$ cat src/rtl/lock_code_sender_if.sv
// Sequencer- and lock-facing signals of lock_code_sender; master is the sender, slave its environment.
// tried_o widens when LOCK_SENDER_RETRY_EN is defined because every code may be pressed twice.
interface lock_code_sender_if #(
  parameter int DIGITS = 4
);
`ifdef LOCK_SENDER_RETRY_EN
  localparam int TW = $clog2(2 * DIGITS + 1);
`else
  localparam int TW = $clog2(DIGITS + 1);
`endif

  logic                  start_i;
  logic                  mode_i;
  logic [4*DIGITS-1:0]   code_i;
  logic                  alarm_i;
  logic                  open_i;
  logic                  new_i;
  logic [3:0]            x_o;
  logic                  enter_o;
  logic                  change_o;
  logic                  busy_o;
  logic                  done_o;
  logic [1:0]            result_o;
  logic [TW-1:0]         tried_o;

  modport master (
    input  start_i, mode_i, code_i, alarm_i, open_i, new_i,
    output x_o, enter_o, change_o, busy_o, done_o, result_o, tried_o
  );

  modport slave (
    output start_i, mode_i, code_i, alarm_i, open_i, new_i,
    input  x_o, enter_o, change_o, busy_o, done_o, result_o, tried_o
  );
endinterface

$ cat src/rtl/lock_code_sender.sv
// Key-entry initiator for the combination lock: presses candidate codes or programs a new one (option LOCK_SENDER_RETRY_EN).
// Latency per code HOLD+PRESS+RESP cycles; start while busy is dropped, no backpressure from the lock.
module lock_code_sender #(
  parameter int DIGITS       = 4,
  parameter int HOLD_CYCLES  = 4,
  parameter int PRESS_CYCLES = 3,
  parameter int RESP_CYCLES  = 16
) (
  input logic               clock_i,
  input logic               reset_i,
  lock_code_sender_if.master bus
);
`ifdef LOCK_SENDER_RETRY_EN
  localparam int TW = $clog2(2 * DIGITS + 1);
`else
  localparam int TW = $clog2(DIGITS + 1);
`endif
  localparam int IW   = (DIGITS > 1) ? $clog2(DIGITS) : 1;
  localparam int CMX1 = (HOLD_CYCLES > PRESS_CYCLES) ? HOLD_CYCLES : PRESS_CYCLES;
  localparam int CMAX = (CMX1 > RESP_CYCLES) ? CMX1 : RESP_CYCLES;
  localparam int CW   = $clog2(CMAX + 1);
  localparam logic [IW-1:0] LAST = IW'(DIGITS - 1);

  typedef enum logic [2:0] {
    S_IDLE, S_SETUP, S_PRESS, S_WAIT, S_CHG_PRESS, S_CHG_WAIT, S_DONE
  } state_t;

  state_t                 state_q;
  logic                   mode_q;
  logic [DIGITS-1:0][3:0] codes_q;
  logic [IW-1:0]          idx_q;
  logic [IW-1:0]          idx_d;
  logic [CW-1:0]          cnt_q;
  logic [3:0]             x_q;
  logic                   enter_q;
  logic                   change_q;
  logic                   busy_q;
  logic                   done_q;
  logic [1:0]             result_q;
  logic [TW-1:0]          tried_q;
`ifdef LOCK_SENDER_RETRY_EN
  logic                   retried_q;
`endif

  assign idx_d = idx_q + 1'b1;

  always_ff @(posedge clock_i) begin
    if (reset_i) begin
      state_q   <= S_IDLE;
      mode_q    <= 1'b0;
      codes_q   <= '0;
      idx_q     <= '0;
      cnt_q     <= '0;
      x_q       <= 4'h0;
      enter_q   <= 1'b0;
      change_q  <= 1'b0;
      busy_q    <= 1'b0;
      done_q    <= 1'b0;
      result_q  <= 2'b00;
      tried_q   <= '0;
`ifdef LOCK_SENDER_RETRY_EN
      retried_q <= 1'b0;
`endif
    end else begin
      done_q <= 1'b0;
      case (state_q)
        S_IDLE: begin
          if (bus.start_i) begin
            mode_q    <= bus.mode_i;
            codes_q   <= bus.code_i;
            idx_q     <= '0;
            tried_q   <= '0;
            busy_q    <= 1'b1;
`ifdef LOCK_SENDER_RETRY_EN
            retried_q <= 1'b0;
`endif
            if (bus.mode_i) begin
              state_q  <= S_CHG_PRESS;
              x_q      <= 4'h0;
              change_q <= 1'b1;
              cnt_q    <= CW'(PRESS_CYCLES - 1);
            end else begin
              state_q <= S_SETUP;
              x_q     <= bus.code_i[3:0];
              cnt_q   <= CW'(HOLD_CYCLES - 1);
            end
          end
        end
        S_SETUP: begin
          if (cnt_q == '0) begin
            state_q <= S_PRESS;
            enter_q <= 1'b1;
            tried_q <= tried_q + 1'b1;
            cnt_q   <= CW'(PRESS_CYCLES - 1);
          end else begin
            cnt_q <= cnt_q - 1'b1;
          end
        end
        S_PRESS: begin
          if (cnt_q == '0) begin
            state_q <= S_WAIT;
            enter_q <= 1'b0;
            cnt_q   <= CW'(RESP_CYCLES - 1);
          end else begin
            cnt_q <= cnt_q - 1'b1;
          end
        end
        S_WAIT: begin
          // Alarm outranks every other status seen in the same cycle
          if (bus.alarm_i) begin
            state_q <= S_DONE; done_q <= 1'b1; busy_q <= 1'b0; result_q <= 2'b01;
          end else if (!mode_q && bus.open_i) begin
            state_q <= S_DONE; done_q <= 1'b1; busy_q <= 1'b0; result_q <= 2'b11;
          end else if (mode_q && !bus.new_i) begin
            state_q <= S_DONE; done_q <= 1'b1; busy_q <= 1'b0; result_q <= 2'b10;
          end else if (cnt_q == '0) begin
`ifdef LOCK_SENDER_RETRY_EN
            if (!retried_q) begin
              retried_q <= 1'b1;
              state_q   <= S_SETUP;
              cnt_q     <= CW'(HOLD_CYCLES - 1);
            end else
`endif
            if (!mode_q && idx_q != LAST) begin
              idx_q   <= idx_d;
              x_q     <= codes_q[idx_d];
              state_q <= S_SETUP;
              cnt_q   <= CW'(HOLD_CYCLES - 1);
`ifdef LOCK_SENDER_RETRY_EN
              retried_q <= 1'b0;
`endif
            end else begin
              state_q <= S_DONE; done_q <= 1'b1; busy_q <= 1'b0; result_q <= 2'b00;
            end
          end else begin
            cnt_q <= cnt_q - 1'b1;
          end
        end
        S_CHG_PRESS: begin
          if (cnt_q == '0) begin
            state_q  <= S_CHG_WAIT;
            change_q <= 1'b0;
            cnt_q    <= CW'(RESP_CYCLES - 1);
          end else begin
            cnt_q <= cnt_q - 1'b1;
          end
        end
        S_CHG_WAIT: begin
          if (bus.alarm_i) begin
            state_q <= S_DONE; done_q <= 1'b1; busy_q <= 1'b0; result_q <= 2'b01;
          end else if (bus.new_i) begin
            // Lock now accepts the new combination: enter code 0 through the normal press path
            state_q <= S_SETUP;
            idx_q   <= '0;
            x_q     <= codes_q[0];
            cnt_q   <= CW'(HOLD_CYCLES - 1);
`ifdef LOCK_SENDER_RETRY_EN
            retried_q <= 1'b0;
`endif
          end else if (cnt_q == '0) begin
`ifdef LOCK_SENDER_RETRY_EN
            if (!retried_q) begin
              retried_q <= 1'b1;
              state_q   <= S_CHG_PRESS;
              change_q  <= 1'b1;
              cnt_q     <= CW'(PRESS_CYCLES - 1);
            end else
`endif
            begin
              state_q <= S_DONE; done_q <= 1'b1; busy_q <= 1'b0; result_q <= 2'b00;
            end
          end else begin
            cnt_q <= cnt_q - 1'b1;
          end
        end
        S_DONE: begin
          state_q <= S_IDLE;
        end
        default: begin
          state_q <= S_IDLE;
        end
      endcase
    end
  end

  assign bus.x_o      = x_q;
  assign bus.enter_o  = enter_q;
  assign bus.change_o = change_q;
  assign bus.busy_o   = busy_q;
  assign bus.done_o   = done_q;
  assign bus.result_o = result_q;
  assign bus.tried_o  = tried_q;
endmodule

$ cat src/flat_wrapper.sv
// flat-port wrapper written by rule: the top's interface ports become plain ports
module lock_code_sender_flat 
#(
  parameter int DIGITS       = 4,
  parameter int HOLD_CYCLES  = 4,
  parameter int PRESS_CYCLES = 3,
  parameter int RESP_CYCLES  = 16
)
  (clock_i, reset_i, bus_start_i, bus_mode_i, bus_code_i, bus_alarm_i, bus_open_i, bus_new_i, bus_x_o, bus_enter_o, bus_change_o, bus_busy_o, bus_done_o, bus_result_o, bus_tried_o);
  lock_code_sender_if #(.DIGITS(DIGITS)) bus_i ();
  input logic clock_i;
  input logic reset_i;
  input wire logic [$bits(bus_i.start_i)-1:0] bus_start_i;
  input wire logic [$bits(bus_i.mode_i)-1:0] bus_mode_i;
  input wire logic [$bits(bus_i.code_i)-1:0] bus_code_i;
  input wire logic [$bits(bus_i.alarm_i)-1:0] bus_alarm_i;
  input wire logic [$bits(bus_i.open_i)-1:0] bus_open_i;
  input wire logic [$bits(bus_i.new_i)-1:0] bus_new_i;
  output wire logic [$bits(bus_i.x_o)-1:0] bus_x_o;
  output wire logic [$bits(bus_i.enter_o)-1:0] bus_enter_o;
  output wire logic [$bits(bus_i.change_o)-1:0] bus_change_o;
  output wire logic [$bits(bus_i.busy_o)-1:0] bus_busy_o;
  output wire logic [$bits(bus_i.done_o)-1:0] bus_done_o;
  output wire logic [$bits(bus_i.result_o)-1:0] bus_result_o;
  output wire logic [$bits(bus_i.tried_o)-1:0] bus_tried_o;
  assign bus_i.start_i = bus_start_i;
  assign bus_i.mode_i = bus_mode_i;
  assign bus_i.code_i = bus_code_i;
  assign bus_i.alarm_i = bus_alarm_i;
  assign bus_i.open_i = bus_open_i;
  assign bus_i.new_i = bus_new_i;
  assign bus_x_o = bus_i.x_o;
  assign bus_enter_o = bus_i.enter_o;
  assign bus_change_o = bus_i.change_o;
  assign bus_busy_o = bus_i.busy_o;
  assign bus_done_o = bus_i.done_o;
  assign bus_result_o = bus_i.result_o;
  assign bus_tried_o = bus_i.tried_o;
  lock_code_sender #(.DIGITS(DIGITS), .HOLD_CYCLES(HOLD_CYCLES), .PRESS_CYCLES(PRESS_CYCLES), .RESP_CYCLES(RESP_CYCLES)) u_core (.clock_i(clock_i), .reset_i(reset_i), .bus(bus_i));
endmodule
$ cat config.mk
export PLATFORM = asap7
export DESIGN_NAME = lock_code_sender_flat
export DESIGN_NICKNAME = d
export VERILOG_FILES = /design/src/rtl/lock_code_sender_if.sv /design/src/rtl/lock_code_sender.sv /design/src/flat_wrapper.sv
export SDC_FILE = /design/constraint.sdc
export NUM_CORES = 1
export LEC_CHECK = 0
export BUFFER_PORTS_ARGS = -buffer_cell BUFx3_ASAP7_75t_R
export CAP_MARGIN = 20
export CORE_MARGIN = 3
export CORE_UTILIZATION = 37
export CORNER = TC
export CTS_CLUSTER_SIZE = 10
export DETAILED_ROUTE_END_ITERATION = 6
export PLACE_DENSITY = 0.65
export SYNTH_ARGS = -nofsm -noshare
export SYNTH_HDL_FRONTEND = slang
export SYNTH_SLANG_ARGS = --single-unit
$ cat constraint.sdc
# times in ps, capacitances in fF
create_clock -name clock_i -period 290 [get_ports clock_i]
set_input_delay 0 -clock clock_i [delete_from_list [all_inputs] [get_ports clock_i]]
set_output_delay 0 -clock clock_i [all_outputs]
set_load 10 [all_outputs]
==> results of run 1 <==
==> area by class of cell <==
type / instances / area, um2
inverters: 39 / 1.75
multi-input cells: 198 / 22.1
flip-flops and latches: 40 / 11.7
clock buffers: 6 / 0.802
fillers: 530 / 50.4
well taps: 72 / 2.10
repair buffers: 106 / 8.63
clock inverters: 2 / 0.190
==> power groups by stage <==
stage	sequential (uW)	combinational, uW	clock, uW
floorplan	285	427	0
global placement	286	497	0
detailed placement	286	498	0
CTS	277	523	121
global route	280	548	125
finish	277	524	119
==> sequential cells by signal, indices dropped and copies added (netlist names), 2 cells and up <==
signal / flops
u_core.bus.result_o: 2
u_core.codes_q: 16
u_core.cnt_q: 5
u_core.bus.x_o: 4
u_core.state_q: 3
u_core.bus.tried_o: 3
u_core.idx_q: 2
==> routing by layer <==
layer,vias to the layer above,global-route usage
M4,24,0.0103
M5,0,0.0167
M6,0,0
M2,1673,0.0905
M3,172,0.0753
M1,1276,-
M7,-,0
==> worst max path at each step <==
stage	from	to	slack (ps)	cells after the start
floorplan	u_core.cnt_q[1]	u_core.idx_q[1]	18	6
global placement	u_core.state_q[2]	u_core.cnt_q[3]	24	6
detailed placement	u_core.state_q[2]	u_core.cnt_q[3]	23	6
CTS	u_core.state_q[2]	u_core.codes_q[8]	12	7
global route	u_core.state_q[0]	u_core.codes_q[7]	4	7
finish	u_core.state_q[2]	u_core.idx_q[1]	9	6
==> critical path, cell delays in order, from the launching register on <==
cell,delay (ps)
DFFHQNx1,70
INVx3,29
AND4x1,53
AOI211x1,35
AO221x1,43
BUFx2,21
AOI21x1,11
==> cells in the mapped netlist, types with 7 or more instances <==
master	n	area share
DFFHQNx1	40	0.31
OA21x2	13	0.035
NOR2x1	11	0.026
BUFx2	15	0.029
OA211x2	32	0.099
AOI21x1	7	0.022
AO21x1	16	0.037
OR2x2	13	0.030
AND3x1	9	0.021
AO221x1	10	0.039
INVx1	37	0.043
OR4x1	7	0.019
NAND2x1	24	0.056
AND4x1	7	0.019
==> logic make-up (layout without fill, tap and decap cells) <==
family	Yosys count	in the layout
buffers and inverters	63	153
XOR/XNOR	2	2
flip-flops	40	40
AO/OA/AOI/OAI	103	103
AND/OR/NAND/NOR	93	93
==> through the flow <==
stage / instances / worst slack (ps) / hold slack (ps) / power, uW / util
after floorplan: 301 / 18.1 / 18.6 / 712 / -
after global placement: 401 / 24.1 / 34.5 / 783 / 0.432
after detailed placement: 401 / 22.9 / 34.7 / 784 / 0.432
after CTS: 462 / 12.3 / 0.682 / 922 / 0.482
after global routing: 463 / 3.62 / 0.0419 / 953 / 0.483
final: 463 / 8.98 / -0.0667 / 920 / 0.483
==> timing repair <==
action | CTS | global route
endpoints found under the hold margin | 33 | 1
gates resized for setup | 0 | 2
hold buffers | 53 | 1
endpoints found under the setup margin | 0 | 3
==> results.json, run 1 <==
{
  "end_kind": "register",
  "fin_skew_ps": 6.83,
  "cp.required_ps": 330,
  "die_height_um": 16.1,
  "ys_warn_count": 1,
  "m3_length_um": 407,
  "grt_pass1_wl_um": 1380,
  "synth_compound_area_frac": 0.332,
  "fp.dieW_um": 16.1,
  "cts_tree": "done",
  "postSynthRegisterBits": 40,
  "clk-insertion-delay-late_ps": 58,
  "syn_nets": 324,
  "drv_cap": 0,
  "start_util": 0.385,
  "drv_slew": 0,
  "vias_per_cell": 6.79,
  "power_density_mw_per_mm2": 19500,
  "synth_comb_area_leader": "compound AO/OA/AOI/OAI gates",
  "final_common_cell": "BUFx2",
  "synth_ff_type": "DFFHQNx1",
  "die_area_um2": 258,
  "wl_m2_um": 341,
  "yosysUniqueCellTypes": 42,
  "clock-sinks": 40,
  "startpoint_type": "register",
  "finalHoldViolations": 1,
  "drc": 0,
  "cts_buffer_depth": 2,
  "peakVddDrop_v": 0.00579,
  "timing.final.crit_share": 0.969,
  "internal-power_uw": 547,
  "core_area_um2": 97.6,
  "crit_type": "reg2reg",
  "via_count": 3145,
  "syn_avg_cell_area_um2": 0.125,
  "min_from": "reset_i",
  "whs_ps": -0.0667,
  "post-cts-setup-buffers": 0,
  "violations": "negative hold slack",
  "swShare": 0.406,
  "worstPathArrival_ps": 321,
  "relSlewSlack": 0.766,
  "drt_wl_total_um": 874,
  "place_area_um2": 42.2,
  "dr.pass1.iters": 4,
  "p_switching_uw": 374,
  "fin_area_um2": 47.2,
  "ant_nets": 0,
  "boundaryPins": 36,
  "rows": 36,
  "m4_length_um": 78,
  "synth_xor_area_frac": 0.00854,
  "nNetsFinal": 413,
  "gp_congestion": 0.557,
  "cp_max_fo": 16,
  "tns_ps": 0,
  "wire_per_inst_um": 1.89,
  "tightestPinTransition_ps": 74.8,
  "worst_hold_path.endpoint": "u_core.bus.tried_o[2]",
  "highest_layer": "M5",
  "dp.final_hpwl_um": 633,
  "synth-simple-area-share": 0.246,
  "r2r_start": "u_core.state_q[2]",
  "p_comb_frac": 0.569,
  "numCtsBuffers": 5,
  "clock_power_share": 0.130,
  "outcome": "finished, violations left",
  "reg2reg_to": "u_core.idx_q[1]",
  "grt_max_degree": 28,
  "p_seq_frac": 0.301,
  "synthCells": 301,
  "layout_common_cells": "BUFx2, BUFx3, DFFHQNx1",
  "r2r_setup_slack_ps": 9,
  "area_growth_syn_to_layout_pct": 25.7,
  "grt_usage": 0.0397,
  "timing.final.crit_period_ps": 281,
  "rsz0062_at_grt": "no",
  "antenna_cells": 0,
  "worstHoldPathCells": 4,
  "yosys.area_share.adder": 0,
  "drtIter0Drc": 108,
  "overflow": 0,
  "worstRegToRegCells": 6,
  "power.leakage_uw": 0.0418,
  "clockRootBuffer": "BUFx2",
  "io_buffers": 35,
  "ys_seq_area_frac": 0.311,
  "h-tree-depth": 2,
  "max_freq_mhz": 3560,
  "grt_pass1_vias": 2842,
  "hp-class": "in2reg",
  "syn_area_um2": 37.5,
  "drive_above_1_share": 0.488,
  "async_reset_ff_frac": 0,
  "clk_pin_slew_ps": 45,
  "finalSetupViolCount": 0
}
Power figures use the tool's default switching activity.
==> run 2, diff against run 1 <==
--- a/config.mk
+++ b/config.mk
@@ -12,7 +12,9 @@
 export CORNER = TC
 export CTS_CLUSTER_SIZE = 10
 export DETAILED_ROUTE_END_ITERATION = 6
-export PLACE_DENSITY = 0.65
+export PLACE_DENSITY = 0.53
+export RECOVER_POWER = 50
+export SETUP_SLACK_MARGIN = 10.0
 export SYNTH_ARGS = -nofsm -noshare
 export SYNTH_HDL_FRONTEND = slang
 export SYNTH_SLANG_ARGS = --single-unit
==> results.json, run 2 (same netlist as run 1, synthesis figures left out) <==
{
  "drt_wl_total_um": 929,
  "final_common_cell": "BUFx2",
  "m4_length_um": 75,
  "highest_layer": "M5",
  "worstRegToRegCells": 7,
  "die_height_um": 16.1,
  "fin_skew_ps": 5.80,
  "start_util": 0.385,
  "drive_above_1_share": 0.499,
  "drc": 0,
  "timing.final.crit_period_ps": 277,
  "timing.final.crit_share": 0.954,
  "clk-insertion-delay-late_ps": 57,
  "dp.final_hpwl_um": 668,
  "m3_length_um": 397,
  "outcome": "completed",
  "finish.utilization": 0.487,
  "tns_ps": 0,
  "hp-class": "in2reg",
  "h-tree-depth": 2,
  "core_area_um2": 97.6,
  "worstHoldPathCells": 4,
  "clk_pin_slew_ps": 40,
  "crit_family": "simple AND/OR/NAND/NOR gates",
  "cp_slowest_cell": "DFFHQNx1",
  "grt_pass1_wl_um": 1430,
  "power.leakage_uw": 0.0417,
  "drtIter0Drc": 61,
  "path_cells": "BUFx3 > AND3x1 > NAND2x1 > BUFx6f > NAND2x1 > OA211x2 > BUFx2",
  "finalSetupViolCount": 0,
  "numCtsBuffers": 5,
  "wire_per_inst_um": 1.96,
  "critPathMostFrequentCell": "NAND2x1",
  "gp_congestion": 0.564,
  "die_area_um2": 258,
  "peakVddDrop_v": 0.00519,
  "drv_slew": 0,
  "tightestPinTransition_ps": 71.5,
  "cp_max_fo": 24,
  "max_freq_mhz": 3620,
  "min_from": "bus_code_i[0]",
  "r2r_start": "u_core.state_q[1]",
  "power_uw": 896,
  "worstSetupPathDepth": 7,
  "crit_type": "reg2reg",
  "slowest_delay_ps": 61,
  "clockRootBuffer": "BUFx2",
  "largest_register_ffs": 16,
  "drv_cap": 0,
  "finalNonFillerCells": 473,
  "area_growth_syn_to_layout_pct": 26.5,
  "wl_m2_um": 399,
  "critical_path_buf_inv_count": 3,
  "overflow": 0,
  "grt_max_degree": 26,
  "end_kind": "register",
  "grt_usage": 0.0415,
  "clock-sinks": 40,
  "layout_common_cells": "BUFx2, BUFx3, DFFHQNx1",
  "rows": 36,
  "cts_tree": "done",
  "io_buffers": 35,
  "fp.dieW_um": 16.1,
  "power_density_mw_per_mm2": 18900,
  "dr.pass1.iters": 4,
  "startpoint": "u_core.state_q[1]",
  "cts_buffer_depth": 2,
  "startpoint_type": "register",
  "place_area_um2": 42.6,
  "rsz0062_at_grt": "no",
  "worstPathArrival_ps": 323,
  "antenna_cells": 0,
  "relSlewSlack": 0.776,
  "top_register": "u_core.codes_q",
  "cts_resized": 0,
  "via_count": 3160,
  "fin_area_um2": 47.5,
  "boundaryPins": 36,
  "grt_pass1_vias": 2868,
  "finalHoldViolations": 0,
  "ant_nets": 0,
  "nNetsFinal": 423,
  "dpl.cell_count": 405,
  "cp.required_ps": 337,
  "vias_per_cell": 6.68
}
[run 2: cell count changes in the layout (fill, tap and decap cells not counted), sizes merged]
cell	delta
BUF	+10
[run 2: worst paths after layout]
check	slack, ps	endpoint
min	4	u_core.codes_q[0]
max	13	u_core.codes_q[7]
max reg2reg	13	u_core.codes_q[7]
min reg2reg	66	u_core.bus.tried_o[2]
[run 2: final cells by class]
| cell class | count | area [um2] |
|---|---|---|
| multi-input cells | 198 | 22.0 |
| flip-flops and latches | 40 | 11.7 |
| well taps | 72 | 2.10 |
| repair buffers | 116 | 9.29 |
| inverters | 39 | 1.75 |
| clock inverters | 2 | 0.175 |
| fillers | 565 | 50.1 |
| clock buffers | 6 | 0.481 |
[run 2: through the flow]
step,setup WS [ps],hold WS (ps)
floorplan,18.1,18.6
global placement,21.3,34.5
detailed placement,21.6,34.6
CTS,15.2,0.0285
global route,10.2,0.101
finish,13.4,3.93
[run 2: timing repair]
action,in CTS,in global routing
setup buffers,0,3
endpoints found under the hold margin,34,6
setup endpoints to repair,0,1
hold buffers,51,6
[run 2: worst reg2reg max path, stage by stage (launching register included)]
cell and delay (ps):
DFFHQNx1 61, BUFx3 37, AND3x1 53, NAND2x1 16
BUFx6f 26, NAND2x1 29, OA211x2 28, BUFx2 18
[run 2: metal layers]
metal,vias to the layer above,track usage
M7,-,0
M6,0,0
M5,0,0.0168
M4,27,0.0131
M3,140,0.0732
M2,1697,0.0992
M1,1296,-
[run 2: report_power, final]
| group | leakage (uW) | internal [uW] | switching [uW] | total (uW) |
|---|---|---|---|---|
| clock | 0.000682 | 27.6 | 60.4 | 88.0 |
| sequential | 0.00896 | 248 | 28.5 | 277 |
| combinational | 0.0320 | 247 | 285 | 532 |
| total | 0.0417 | 522 | 374 | 896 |
